<file path="src/rtl/mult_pkg.sv">
// mult_pkg: shared definitions for the signed add-shift multiplier datapath.
//   WIDTH      default operand width (A, B, S and each product half)
//   CNT_W      default shift-counter width; must be able to hold WIDTH
//   op_t       operation selected for the current cycle
//   op_select  resolves simultaneous control strobes to one operation
package mult_pkg;

  localparam int WIDTH = 8;
  localparam int CNT_W = 4;

  typedef enum logic [2:0] {
    OP_NONE  = 3'd0,
    OP_CLRLD = 3'd1,
    OP_ADD   = 3'd2,
    OP_SUB   = 3'd3,
    OP_SHIFT = 3'd4
  } op_t;

  // Fixed priority: Clr_Ld > Sub > Add > Shift. Losing strobes are dropped
  // entirely, so a dropped Shift does not bump the counter either.
  function automatic op_t op_select(input logic clr_ld,
                                    input logic sub,
                                    input logic add,
                                    input logic shift);
    op_t op;
    op = OP_NONE;
    if (clr_ld)      op = OP_CLRLD;
    else if (sub)    op = OP_SUB;
    else if (add)    op = OP_ADD;
    else if (shift)  op = OP_SHIFT;
    return op;
  endfunction

endpackage

</file>
<file path="src/rtl/mult_datapath_if.sv">
// mult_datapath_if: control strobes, switch operand and register readback
// between the multiplier control FSM (master) and the datapath (slave).
//   Clr_Ld/Shift/Add/Sub  control strobes from the FSM
//   S                     switch operand (multiplicand, or multiplier on load)
//   Aval/Bval             accumulator / multiplier registers (product halves)
//   X                     sign-extension bit
//   M                     Bval[0], steers add/subtract in the FSM
//   Cnt/Done              shifts since last load / all shifts complete
interface mult_datapath_if
  import mult_pkg::*;
  #(parameter int WIDTH = mult_pkg::WIDTH,
    parameter int CNT_W = mult_pkg::CNT_W);

  logic             Clr_Ld;
  logic             Shift;
  logic             Add;
  logic             Sub;
  logic [WIDTH-1:0] S;
  logic [WIDTH-1:0] Aval;
  logic [WIDTH-1:0] Bval;
  logic             X;
  logic             M;
  logic [CNT_W-1:0] Cnt;
  logic             Done;

  modport master (
    output Clr_Ld, Shift, Add, Sub, S,
    input  Aval, Bval, X, M, Cnt, Done
  );

  modport slave (
    input  Clr_Ld, Shift, Add, Sub, S,
    output Aval, Bval, X, M, Cnt, Done
  );

endinterface

</file>
<file path="src/rtl/mult_datapath_adder9.sv">
// adder9: combinational (WIDTH+1)-bit signed add/subtract.
//   a    accumulator operand, sign-extended internally
//   b    switch operand, sign-extended internally
//   sub  0: a + b, 1: a - b (invert b plus carry-in)
//   sum  WIDTH+1-bit result; top bit feeds the X register
module adder9 #(
  parameter int WIDTH = mult_pkg::WIDTH
) (
  input  logic [WIDTH-1:0] a,
  input  logic [WIDTH-1:0] b,
  input  logic             sub,
  output logic [WIDTH:0]   sum
);

  logic [WIDTH:0] a_ext;
  logic [WIDTH:0] b_ext;
  logic [WIDTH:0] b_mod;

  assign a_ext = {a[WIDTH-1], a};
  assign b_ext = {b[WIDTH-1], b};

  // Two's-complement subtract: invert the operand and inject the carry.
  assign b_mod = sub ? ~b_ext : b_ext;
  assign sum   = a_ext + b_mod + {{WIDTH{1'b0}}, sub};

endmodule

</file>
<file path="src/rtl/mult_datapath.sv">
// mult_datapath: register/arithmetic datapath of the signed add-shift
// multiplier. Holds accumulator A, multiplier B, sign bit X and a shift
// counter; executes one FSM-requested operation per rising Clk edge.
//   Clk    system clock
//   Reset  asynchronous, active-low reset
//   bus    slave side of mult_datapath_if (strobes, S, register readback)
module mult_datapath
  import mult_pkg::*;
#(
  parameter int WIDTH = mult_pkg::WIDTH,
  parameter int CNT_W = mult_pkg::CNT_W
) (
  input  logic           Clk,
  input  logic           Reset,
  mult_datapath_if.slave bus
);

  localparam logic [CNT_W-1:0] CNT_FULL = CNT_W'(WIDTH);

  logic [WIDTH-1:0] a_q;
  logic [WIDTH-1:0] b_q;
  logic             x_q;
  logic [CNT_W-1:0] cnt_q;
  logic [WIDTH:0]   sum;
  logic             do_sub;
  op_t              op;

  assign op     = op_select(bus.Clr_Ld, bus.Sub, bus.Add, bus.Shift);
  assign do_sub = (op == OP_SUB);

  adder9 #(.WIDTH(WIDTH)) u_adder9 (
    .a   (a_q),
    .b   (bus.S),
    .sub (do_sub),
    .sum (sum)
  );

  always_ff @(posedge Clk or negedge Reset) begin
    if (!Reset) begin
      a_q   <= '0;
      b_q   <= '0;
      x_q   <= 1'b0;
      cnt_q <= '0;
    end else begin
      case (op)
        OP_CLRLD: begin
          a_q   <= '0;
          x_q   <= 1'b0;
          b_q   <= bus.S;
          cnt_q <= '0;
        end
        OP_ADD, OP_SUB: begin
          x_q <= sum[WIDTH];
          a_q <= sum[WIDTH-1:0];
        end
        OP_SHIFT: begin
          // Arithmetic right shift of {X,A,B}: X replicates into A's MSB.
          a_q <= {x_q, a_q[WIDTH-1:1]};
          b_q <= {a_q[0], b_q[WIDTH-1:1]};
          // Data keeps shifting past the last iteration; only the count saturates.
          if (cnt_q != CNT_FULL) begin
            cnt_q <= cnt_q + 1'b1;
          end
        end
        default: begin
        end
      endcase
    end
  end

  assign bus.Aval = a_q;
  assign bus.Bval = b_q;
  assign bus.X    = x_q;
  assign bus.M    = b_q[0];
  assign bus.Cnt  = cnt_q;
  assign bus.Done = (cnt_q == CNT_FULL);

endmodule

</file>
<file path="src/flat_wrapper.sv">
// flat-port wrapper written by rule: the top's interface ports become plain ports
module mult_datapath_flat import mult_pkg::*;
#(
  parameter int WIDTH = mult_pkg::WIDTH,
  parameter int CNT_W = mult_pkg::CNT_W
)
  (Clk, Reset, bus_Clr_Ld, bus_Shift, bus_Add, bus_Sub, bus_S, bus_Aval, bus_Bval, bus_X, bus_M, bus_Cnt, bus_Done);
  mult_datapath_if #(.WIDTH(WIDTH), .CNT_W(CNT_W)) bus_i ();
  input  logic Clk;
  input  logic Reset;
  input wire logic [$bits(bus_i.Clr_Ld)-1:0] bus_Clr_Ld;
  input wire logic [$bits(bus_i.Shift)-1:0] bus_Shift;
  input wire logic [$bits(bus_i.Add)-1:0] bus_Add;
  input wire logic [$bits(bus_i.Sub)-1:0] bus_Sub;
  input wire logic [$bits(bus_i.S)-1:0] bus_S;
  output wire logic [$bits(bus_i.Aval)-1:0] bus_Aval;
  output wire logic [$bits(bus_i.Bval)-1:0] bus_Bval;
  output wire logic [$bits(bus_i.X)-1:0] bus_X;
  output wire logic [$bits(bus_i.M)-1:0] bus_M;
  output wire logic [$bits(bus_i.Cnt)-1:0] bus_Cnt;
  output wire logic [$bits(bus_i.Done)-1:0] bus_Done;
  assign bus_i.Clr_Ld = bus_Clr_Ld;
  assign bus_i.Shift = bus_Shift;
  assign bus_i.Add = bus_Add;
  assign bus_i.Sub = bus_Sub;
  assign bus_i.S = bus_S;
  assign bus_Aval = bus_i.Aval;
  assign bus_Bval = bus_i.Bval;
  assign bus_X = bus_i.X;
  assign bus_M = bus_i.M;
  assign bus_Cnt = bus_i.Cnt;
  assign bus_Done = bus_i.Done;
  mult_datapath #(.WIDTH(WIDTH), .CNT_W(CNT_W)) u_core (.Clk(Clk), .Reset(Reset), .bus(bus_i));
endmodule
</file>
<file path="config.mk">
export PLATFORM = ihp-sg13g2
export DESIGN_NAME = mult_datapath_flat
export DESIGN_NICKNAME = d
export VERILOG_FILES = /design/src/rtl/mult_pkg.sv /design/src/rtl/mult_datapath_if.sv /design/src/rtl/mult_datapath_adder9.sv /design/src/rtl/mult_datapath.sv /design/src/flat_wrapper.sv
export SDC_FILE = /design/constraint.sdc
export NUM_CORES = 1
export LEC_CHECK = 0
export BUFFER_PORTS_ARGS = -buffer_cell sg13g2_buf_2
export CAP_MARGIN = 10
export CORE_MARGIN = 20
export CORE_UTILIZATION = 35
export DETAILED_ROUTE_END_ITERATION = 6
export PLACE_DENSITY = 0.59
export SETUP_SLACK_MARGIN = 0.05
export SYNTH_ARGS = -nofsm -noshare
export SYNTH_HDL_FRONTEND = slang
export SYNTH_SLANG_ARGS = --single-unit
</file>
<file path="constraint.sdc">
create_clock -name Clk -period 3.95 [get_ports Clk]
set_input_delay 0.79 -clock Clk [delete_from_list [all_inputs] [get_ports Clk]]
set_output_delay 0.79 -clock Clk [all_outputs]
set_load 0.01 [all_outputs]
</file>
# --- Yosys cells after proc, flatten, opt, wreduce, memory -nomap -nowiden ---
# Cells that the tools add are included.
word_totals:
  regBits: 21
  latch_bits: 0
  ramBits: 0
  romBits: 0
  inputBits: 14
  output_inout_bits: 23
  wordCells: 30
  mem_count: 0
op_classes:
  add_sub_neg: 3
  multipliers: 0
  div_mod_pow: 0
  n_lt_le_gt_ge: 0
  n_eq_ne: 7
  shifts: 0
  n_mux: 10
  bitwise: 1
  reduce_logical: 5
ops:
  columns: ["op", "count"]
  rows:
  - ["one-hot mux 8 bit (3 select lines)", 1]
  - ["one-hot mux 8 bit (2 select lines)", 1]
  - ["2-to-1 mux 3 bit", 4]
  - ["adder 9 x 1 -> 9 bit", 1]
  - ["adder 9 bit", 1]
  - ["2-to-1 mux 9 bit", 1]
  - ["NOT 9 bit", 1]
  - ["one-hot mux 4 bit (2 select lines)", 1]
  - ["equality test 3 x 2 -> 1 bit, second input constant", 2]
  - ["adder 4 x 1 -> 4 bit, second input constant", 1]
  - ["equality test 4 bit, second input constant", 1]
  - ["2-to-1 mux 4 bit", 1]
  - ["!= test 4 bit, second input constant", 1]
  - ["nonzero test 2 bit", 2]
  - ["equality test 3 x 1 -> 1 bit, second input constant", 1]
  - ["equality test 3 bit, second input constant", 1]
  - ["nonzero test 3 bit", 1]
  - ["!= test 2 x 1 -> 1 bit, second input constant", 1]
  - ["one-hot mux 1 bit (2 select lines)", 1]
  - ["AND reduction 2 bit", 1]
  - ["OR reduction 2 bit", 1]

# --- Logic depth before layout (Yosys ltp) ---
# Gate-level depths: netlist of run 1.
logic_depth:
  word_depth: 9
  ltp_mapped: 9

# --- Modules after synthesis ---
# From an unflattened synthesis of run 1, not the netlist that was laid out.
unflattened:
  cells_unflattened: 243
  area_unflattened_um2: 3234.6
modules_own_cells:
  columns: ["module", "n_inst", "cells_each", "area_per_inst_um2", "seq_area_each_um2"]
  rows:
  - ["mult_datapath", 1, 109, 1888.5, 1028.8]
  - ["adder9", 1, 134, 1346.1, 0.0]

# --- Worst setup path before layout of run 1 ---
# Ideal clock, no wire load.
synth_timing:
  kind: "input to register"
  start: "in bus_Sub"
  end: "reg u_core.a_q[6] (netlist: u_core.bus.Aval[6])"
  setup_ps: 122
  arrival_ps: 1691
  required_time_ps: 3828
  slack_ps: 2137
  path_stages: 8
  cell_sequence: "nor2b_2 -> buf_8 -> and3_1 -> o21ai_1 -> a22oi_1 -> or2_1 -> mux2_1 -> a21oi_2"
synth_via:
  elab_chain_cells: 7
synth_rtl:
  columns: ["element", "line", "source"]
  rows:
  - ["start: declaration", "flat_wrapper.sv:14", "input wire logic [$bits(bus_i.Sub)-1:0] bus_Sub;"]
  - ["2-to-1 mux 3 bit *", "mult_pkg.sv:28", "else if (sub) op = OP_SUB;"]
  - ["2-to-1 mux 3 bit *", "mult_pkg.sv:27", "if (clr_ld) op = OP_CLRLD;"]
  - ["equality test 3 x 2 -> 1 bit", "mult_datapath.sv:29, mult_datapath.sv:45", null]
  - ["2-to-1 mux 9 bit", "mult_datapath_adder9.sv:23", "assign b_mod = sub ? ~b_ext : b_ext;"]
  - ["adder 9 bit", "mult_datapath_adder9.sv:24", "assign sum = a_ext + b_mod + {{WIDTH{1'b0}}, sub};"]
  - ["adder 9 x 1 -> 9 bit", "mult_datapath_adder9.sv:24", null]
  - ["one-hot mux 8 bit (3 select lines)", "mult_datapath.sv:45", "case (op)"]
  - ["end signal: assignment", "mult_datapath.sv:54", "a_q <= sum[WIDTH-1:0];"]
  - ["end signal: assignment", "mult_datapath.sv:58", "a_q <= {x_q, a_q[WIDTH-1:1]};"]
  - ["end: declaration", "mult_datapath.sv:20", "logic [WIDTH-1:0] a_q;"]
# Every way passes the cells marked *; elsewhere a longest branch is shown, timed or not.
# A chain may end at the register's enable or synchronous reset.

# --- Worst setup path in the final report of run 1 ---
layout_timing:
  start: "in bus_Sub"
  end: "reg u_core.a_q[5] (netlist: u_core.bus.Aval[5])"
# Same word-level chain as after synthesis.

==> impl_metrics.py, run 1 <==
metrics = {
    "routing": {
        "drt_pass1_iterations": 4,
        "metal2_length_um": 3340,
        "drt_wl_total_um": 7040,
        "wl_metal4_um": 211,
        "wl_metal3_um": 3490,
        "drt_iter0_markers": 68,
        "drc": 0,
        "wl_per_cell_um": 24.3,
        "viasPerCell": 6.17,
        "ant_nets": 0,
        "num_vias": 1788,
    },
    "yosys": {
        "syn-mean-instance-area_um2": 13.6,
        "yosysTopAreaCell": "dfrbpq_1",
        "synth_warnings": 1,
        "synth_seq_cells": 21,
        "synthMostInstantiatedCell": "o21ai_1",
        "synth_top_cell_area_share": 0.313,
        "synth_fp_nets": 256,
        "synth_common_cells": "o21ai_1, a21oi_1, nor2_1",
        "synth_cell_type_count": 33,
        "yosys-top-cells-area": "dfrbpq_1, o21ai_1, a21oi_1, xnor2_1, mux2_1",
        "synth_ff_type": "dfrbpq_1",
        "netlist_instances": 242,
        "yosysSeqAreaShare": 0.313,
        "syn_area_mm2": 0.00329,
    },
    "power": {
        "powerDensity_mw_per_mm2": 172,
        "ir_drop_mv": 1.07,
        "p_leak_uw": 0.328,
    },
    "global_routing": {
        "antenna_found_initial": 0,
        "grt_use_metal2": 0.127,
        "grt_use_metal3": 0.0906,
        "metal4_usage": 0,
        "grt_pass1_wl_um": 11600,
        "gr-max-usage-layer": "Metal2",
        "grt_start_max_net_pins": 9,
        "grt_pass1_vias": 1844,
        "gr-total-overflow": 0,
        "track_usage": 0.0534,
    },
    "floorplan": {
        "core_area_mm2": 0.00875,
        "start_util": 0.376,
        "taps": 0,
        "fp.dieH_um": 137,
        "rows": 24,
        "die-area_mm2": 0.0188,
        "die_width_um": 137,
        "pin_count": 37,
    },
    "critical_path": {
        "r2r_slack_ns": 2.58,
        "start_kind": "primary input",
        "reg2reg_depth": 7,
        "cp_data_arrival_time_ns": 2.13,
        "r2r-start": "u_core.bus.Aval[0]$_DFFE_PN0P_",
        "crit_cells": 9,
        "path_buf_inv": 2,
        "critPathLaunch": "bus_Sub",
        "worst_setup_path_end_kind": "flop",
        "crit_top_cell": "a221oi_1",
        "critPathKind": "in2reg",
        "cp_slowest_cell": "a221oi_1",
        "path_max_fanout": 8,
        "cp_slowest_stage_delay_ns": 0.24,
        "cpLargestDelayFamily": "compound AO/OA/AOI/OAI gates",
        "cp-endpoint": "u_core.bus.Aval[5]$_DFFE_PN0P_",
        "required_ns": 4.01,
        "crit_chain": "buf_2 > nor2b_2 > buf_1 > nor3_1 > a221oi_1 > a22oi_1 > or2_1 > xnor2_1 > a221oi_1",
        "reg2reg_to": "u_core.bus.Aval[5]$_DFFE_PN0P_",
    },
    "worst_hold_path": {
        "hp-class": "reg2reg",
    },
    "final_layout": {
        "diodes": 0,
        "fill_cells": 588,
        "final_util": 0.418,
        "multi_input_area_mm2": 0.00201,
        "nets": 303,
        "drive_gt1_frac": 0.162,
        "syn2layout_area_growth_pct": 11.2,
        "final_area_mm2": 0.00366,
        "regArea_mm2": 0.00103,
    },
    "clock_network": {
        "cts-root-buf": "buf_4",
        "cts_tree": "built",
        "cts_num_sinks": 21,
        "post_cts_resized": 0,
        "cts_buffers": 5,
        "htree_levels": 2,
        "cts.path.max_buffers": 2,
        "cts_hold_buf": 0,
        "clkTransAtPathRegs_ns": 0.05,
        "cts_setup_buffers": 0,
        "worstSkewPairLatency_ns": 0.19,
    },
    "sta": {
        "post-route-period-util": 0.524,
        "fmax_ghz": 0.483,
        "rsz0062_at_grt": "false",
        "slew_headroom": 0.907,
        "fin_tns_setup_ns": 0,
        "tightest_slew_ns": 0.234,
        "finalSetupViolCount": 0,
        "finalClockSkew_ns": 0.00592,
        "period_needed_ns": 2.07,
        "drv_fanout": 0,
        "hold_violations": 0,
        "maxSlewViolCount": 0,
    },
    "flow_run": {
        "maxCapViolCount": 0,
    },
    "placement": {
        "hpwl_um": 5690,
        "io_buffers": 36,
        "gp_congestion": 0.531,
        "postPlaceCellArea_mm2": 0.00357,
    },
    "outcome": {
        "outcome": "complete, no violations",
    },
}
-- stage by stage --
step                      hold WS (ns)  total power (µW)  worst slack, ns  cells
after CTS                        0.353               633             1.90    290
after detailed placement         0.341               534             1.70    282
after global routing             0.380               669             1.79    290
after floorplan                  0.341               476             2.14    242
after global placement           0.339               533             1.75    282
final                            0.352               628             1.88    290
-- sequential cells by signal, summed over array words and instances (netlist names) --
register and flops:
u_core.bus.X 1, u_core.bus.Cnt 4, u_core.bus.Bval 8, u_core.bus.Aval 8
-- how the worst min path moves through the flow --
stage	startpoint	endpoint	depth (start not counted)
after floorplan	u_core.bus.Bval[4]$_DFFE_PN0P_	u_core.bus.Bval[4]$_DFFE_PN0P_	2
after global placement	u_core.bus.Bval[6]$_DFFE_PN0P_	u_core.bus.Bval[6]$_DFFE_PN0P_	2
after detailed placement	u_core.bus.Bval[6]$_DFFE_PN0P_	u_core.bus.Bval[6]$_DFFE_PN0P_	2
after CTS	u_core.bus.Bval[6]$_DFFE_PN0P_	u_core.bus.Bval[6]$_DFFE_PN0P_	2
after global routing	u_core.bus.Bval[7]$_DFFE_PN0P_	u_core.bus.Bval[7]$_DFFE_PN0P_	2
final	u_core.bus.Bval[6]$_DFFE_PN0P_	u_core.bus.Bval[6]$_DFFE_PN0P_	2
-- logic make-up (layout without fill, tap and decap cells) --
kind of cell | count (synthesis) | after routing | share of synthesized area
XOR/XNOR | 20 | 20 | 0.0883
flip-flops | 21 | 21 | 0.313
AND/OR/NAND/NOR | 99 | 99 | 0.266
AO/OA/AOI/OAI | 66 | 66 | 0.202
buffers and inverters | 26 | 74 | 0.0750
multiplexers | 10 | 10 | 0.0552
-- layer usage --
layer   vias to the layer above  share of wire
Metal4                        0          0.030
Metal1                      957              -
Metal2                      802           0.47
Metal3                       29           0.50
Metal5                        -              0
-- final cells by class --
type / count / area share
clock inverter: 3 / 0.00446
inverter: 10 / 0.0149
timing repair buffer: 56 / 0.129
clock buffer: 5 / 0.0198
multi-input combinational: 195 / 0.551
sequential: 21 / 0.281
-- worst min-delay path: stages, from the launching register on --
cell and delay, ns:
dfrbpq_1 0.19, a21oi_1 0.07, o21ai_1 0.05
-- report_power, final --
group / internal, µW / switching [µW] / total, µW
Sequential: 319 / 20.8 / 340
Clock: 48.9 / 49.5 / 98.7
Combinational: 87.3 / 103 / 190
-- cell usage in the layout, fill, tap and decap left out, drive strengths merged, types with 5 or more instances in the layout --
cell type  netlist  final
mux2            10     10
nor3             9      9
a21oi           24     24
nand3           12     12
nor2            24     24
xnor2           13     13
nand2           21     21
inv             10     13
dfrbpq          21     21
a221oi           9      9
and2             8      8
a22oi            5      5
buf             16     61
xor2             7      7
o21ai           27     27
nand2b           7      7
(Power assumes the default switching activity.)
==> inputs of run 2 (changes only) <==
==> constraint.sdc (replaced) <==
create_clock -name Clk -period 2.1 [get_ports Clk]
set_input_delay 0.42 -clock Clk [delete_from_list [all_inputs] [get_ports Clk]]
set_output_delay 0.42 -clock Clk [all_outputs]
set_load 0.01 [all_outputs]
==> impl_metrics.py, run 2 (synthesized netlist as in run 1, its figures left out) <==
metrics = {
    "global_routing": {
        "grt_start_max_net_pins": 9,
        "track_usage": 0.0521,
        "grt_pass1_vias": 1870,
        "gr-total-overflow": 0,
        "antenna_found_initial": 0,
        "grt_pass1_wl_um": 11400,
    },
    "routing": {
        "ant_nets": 0,
        "wl_metal3_um": 3480,
        "metal2_length_um": 3530,
        "wl_per_cell_um": 24.5,
        "viasPerCell": 6.22,
        "num_vias": 1810,
        "drt_iter0_markers": 66,
        "drt_pass1_iterations": 4,
        "wl_metal4_um": 120,
        "drc": 0,
        "drt_wl_total_um": 7130,
    },
    "floorplan": {
        "rows": 24,
        "core_area_mm2": 0.00875,
        "taps": 0,
        "die_width_um": 137,
        "fp.dieH_um": 137,
        "pin_count": 37,
        "die-area_mm2": 0.0188,
        "start_util": 0.376,
    },
    "clock_network": {
        "cts.path.max_buffers": 2,
        "clkTransAtPathRegs_ns": 0.05,
        "cts_tree": "built",
        "cts_hold_buf": 0,
        "cts_num_sinks": 21,
        "cts-root-buf": "buf_4",
        "cts_setup_buffers": 0,
        "post_cts_resized": 0,
        "htree_levels": 2,
        "cts_buffers": 5,
        "worstSkewPairLatency_ns": 0.19,
    },
    "critical_path": {
        "reg2reg_depth": 7,
        "critPathLaunch": "bus_Sub",
        "r2r_slack_ns": 0.70,
        "critPathKind": "in2reg",
        "reg2reg_to": "u_core.bus.Aval[4]$_DFFE_PN0P_",
        "required_ns": 2.18,
        "cp_slowest_stage_delay_ns": 0.18,
        "crit_chain": "buf_2 > nor2b_2 > buf_1 > buf_1 > xnor2_1 > nand2b_1 > o21ai_1 > nor3_2 > or3_1 > nand3_1",
        "crit_top_cell": "buf_1",
        "cp_slowest_cell": "buf_1",
        "start_kind": "primary input",
        "r2r-start": "u_core.bus.Aval[1]$_DFFE_PN0P_",
        "path_buf_inv": 3,
        "path_max_fanout": 7,
        "cpLargestDelayFamily": "simple AND/OR/NAND/NOR gates",
        "worst_setup_path_end_kind": "flop",
        "cp_data_arrival_time_ns": 1.62,
    },
    "power": {
        "p_leak_uw": 0.330,
        "clock_power_share": 0.156,
        "ir_drop_mv": 2.21,
        "switching_power_uw": 324,
        "powerDensity_mw_per_mm2": 322,
        "power.share.switching": 0.274,
        "intPower_uw": 856,
        "pwr-share-seq": 0.540,
        "combinationalPowerShare": 0.304,
    },
    "sta": {
        "fin_tns_setup_ns": 0,
        "slew_headroom": 0.902,
        "post-route-period-util": 0.737,
        "hold_violations": 0,
        "drv_fanout": 0,
        "rsz0062_at_grt": "false",
        "finalSetupViolCount": 0,
        "period_needed_ns": 1.55,
        "tightest_slew_ns": 0.245,
        "finalClockSkew_ns": 0.00547,
        "whs_ns": 0.344,
        "fmax_ghz": 0.646,
        "maxSlewViolCount": 0,
    },
    "worst_hold_path": {
        "holdPathEnd": "u_core.bus.Bval[6]$_DFFE_PN0P_",
        "hp-class": "reg2reg",
        "min-delay-start": "u_core.bus.Bval[6]$_DFFE_PN0P_",
        "hold-path-cell-count": 2,
    },
    "final_layout": {
        "diodes": 0,
        "layout_common_cells": "buf_2, o21ai_1, a21oi_1",
        "fill_cells": 580,
        "layout.cells.most_common": "buf_2",
        "syn2layout_area_growth_pct": 11.5,
        "nets": 304,
        "drive_gt1_frac": 0.168,
    },
    "placement": {
        "hpwl_um": 5780,
        "gp_congestion": 0.526,
        "io_buffers": 36,
    },
    "outcome": {
        "outcome": "complete, no violations",
    },
    "flow_run": {
        "maxCapViolCount": 0,
    },
}
run 2: power by group through the flow:
| stage | combinational [µW] | clock [µW] | sequential [µW] |
|---|---|---|---|
| after CTS | 361 | 187 | 638 |
| after detailed placement | 360 | 0 | 644 |
| after global routing | 401 | 201 | 644 |
| after floorplan | 254 | 0 | 641 |
| final | 359 | 184 | 638 |
| after global placement | 360 | 0 | 644 |
run 2: worst max-delay path by stage:
stage / end / slack (ns) / depth (start not counted)
global placement: u_core.bus.Aval[7]$_DFFE_PN0P_ / 0.38 / 10
detailed placement: u_core.bus.Aval[7]$_DFFE_PN0P_ / 0.35 / 10
global route: u_core.bus.Aval[7]$_DFFE_PN0P_ / 0.40 / 10
finish: u_core.bus.Aval[7]$_DFFE_PN0P_ / 0.55 / 10
floorplan: u_core.bus.Aval[6]$_DFFE_PN0P_ / 0.66 / 8
CTS: u_core.bus.Aval[7]$_DFFE_PN0P_ / 0.56 / 10
run 2: final cells by class:
type	instances	area (µm²)	area share
Clock inverter	3	16.3	0.00445
Multi-Input combinational cell	195	2010	0.549
Timing Repair Buffer	57	483	0.132
Sequential cell	21	1030	0.280
Inverter	10	54.4	0.0148
Clock buffer	5	72.6	0.0198
run 2: through the flow:
stage / setup WS [ns] / power [µW] / instance area (µm²) / utilization / instances
after global placement: 0.380 / 1000 / 3580 / 0.409 / 283
after floorplan: 0.657 / 895 / 3290 / - / 242
final: 0.553 / 1180 / 3670 / 0.419 / 291
after CTS: 0.556 / 1190 / 3670 / 0.419 / 291
after detailed placement: 0.351 / 1000 / 3580 / 0.409 / 283
after global routing: 0.398 / 1250 / 3670 / 0.419 / 291
run 2: metal layers:
layer,up-vias,share of wire,global-route usage
Metal1,956,-,-
Metal2,815,0.50,0.122
Metal3,39,0.49,0.0897
Metal4,0,0.017,0
Metal5,-,0,0
run 2: worst reg2reg max path, delay by kind of cell (launching register included):
family / cells / stage delay [ns]
flip-flops: 1 / 0.21
buffers and inverters: 1 / 0.19
AO/OA/AOI/OAI: 4 / 0.55
AND/OR/NAND/NOR: 2 / 0.33
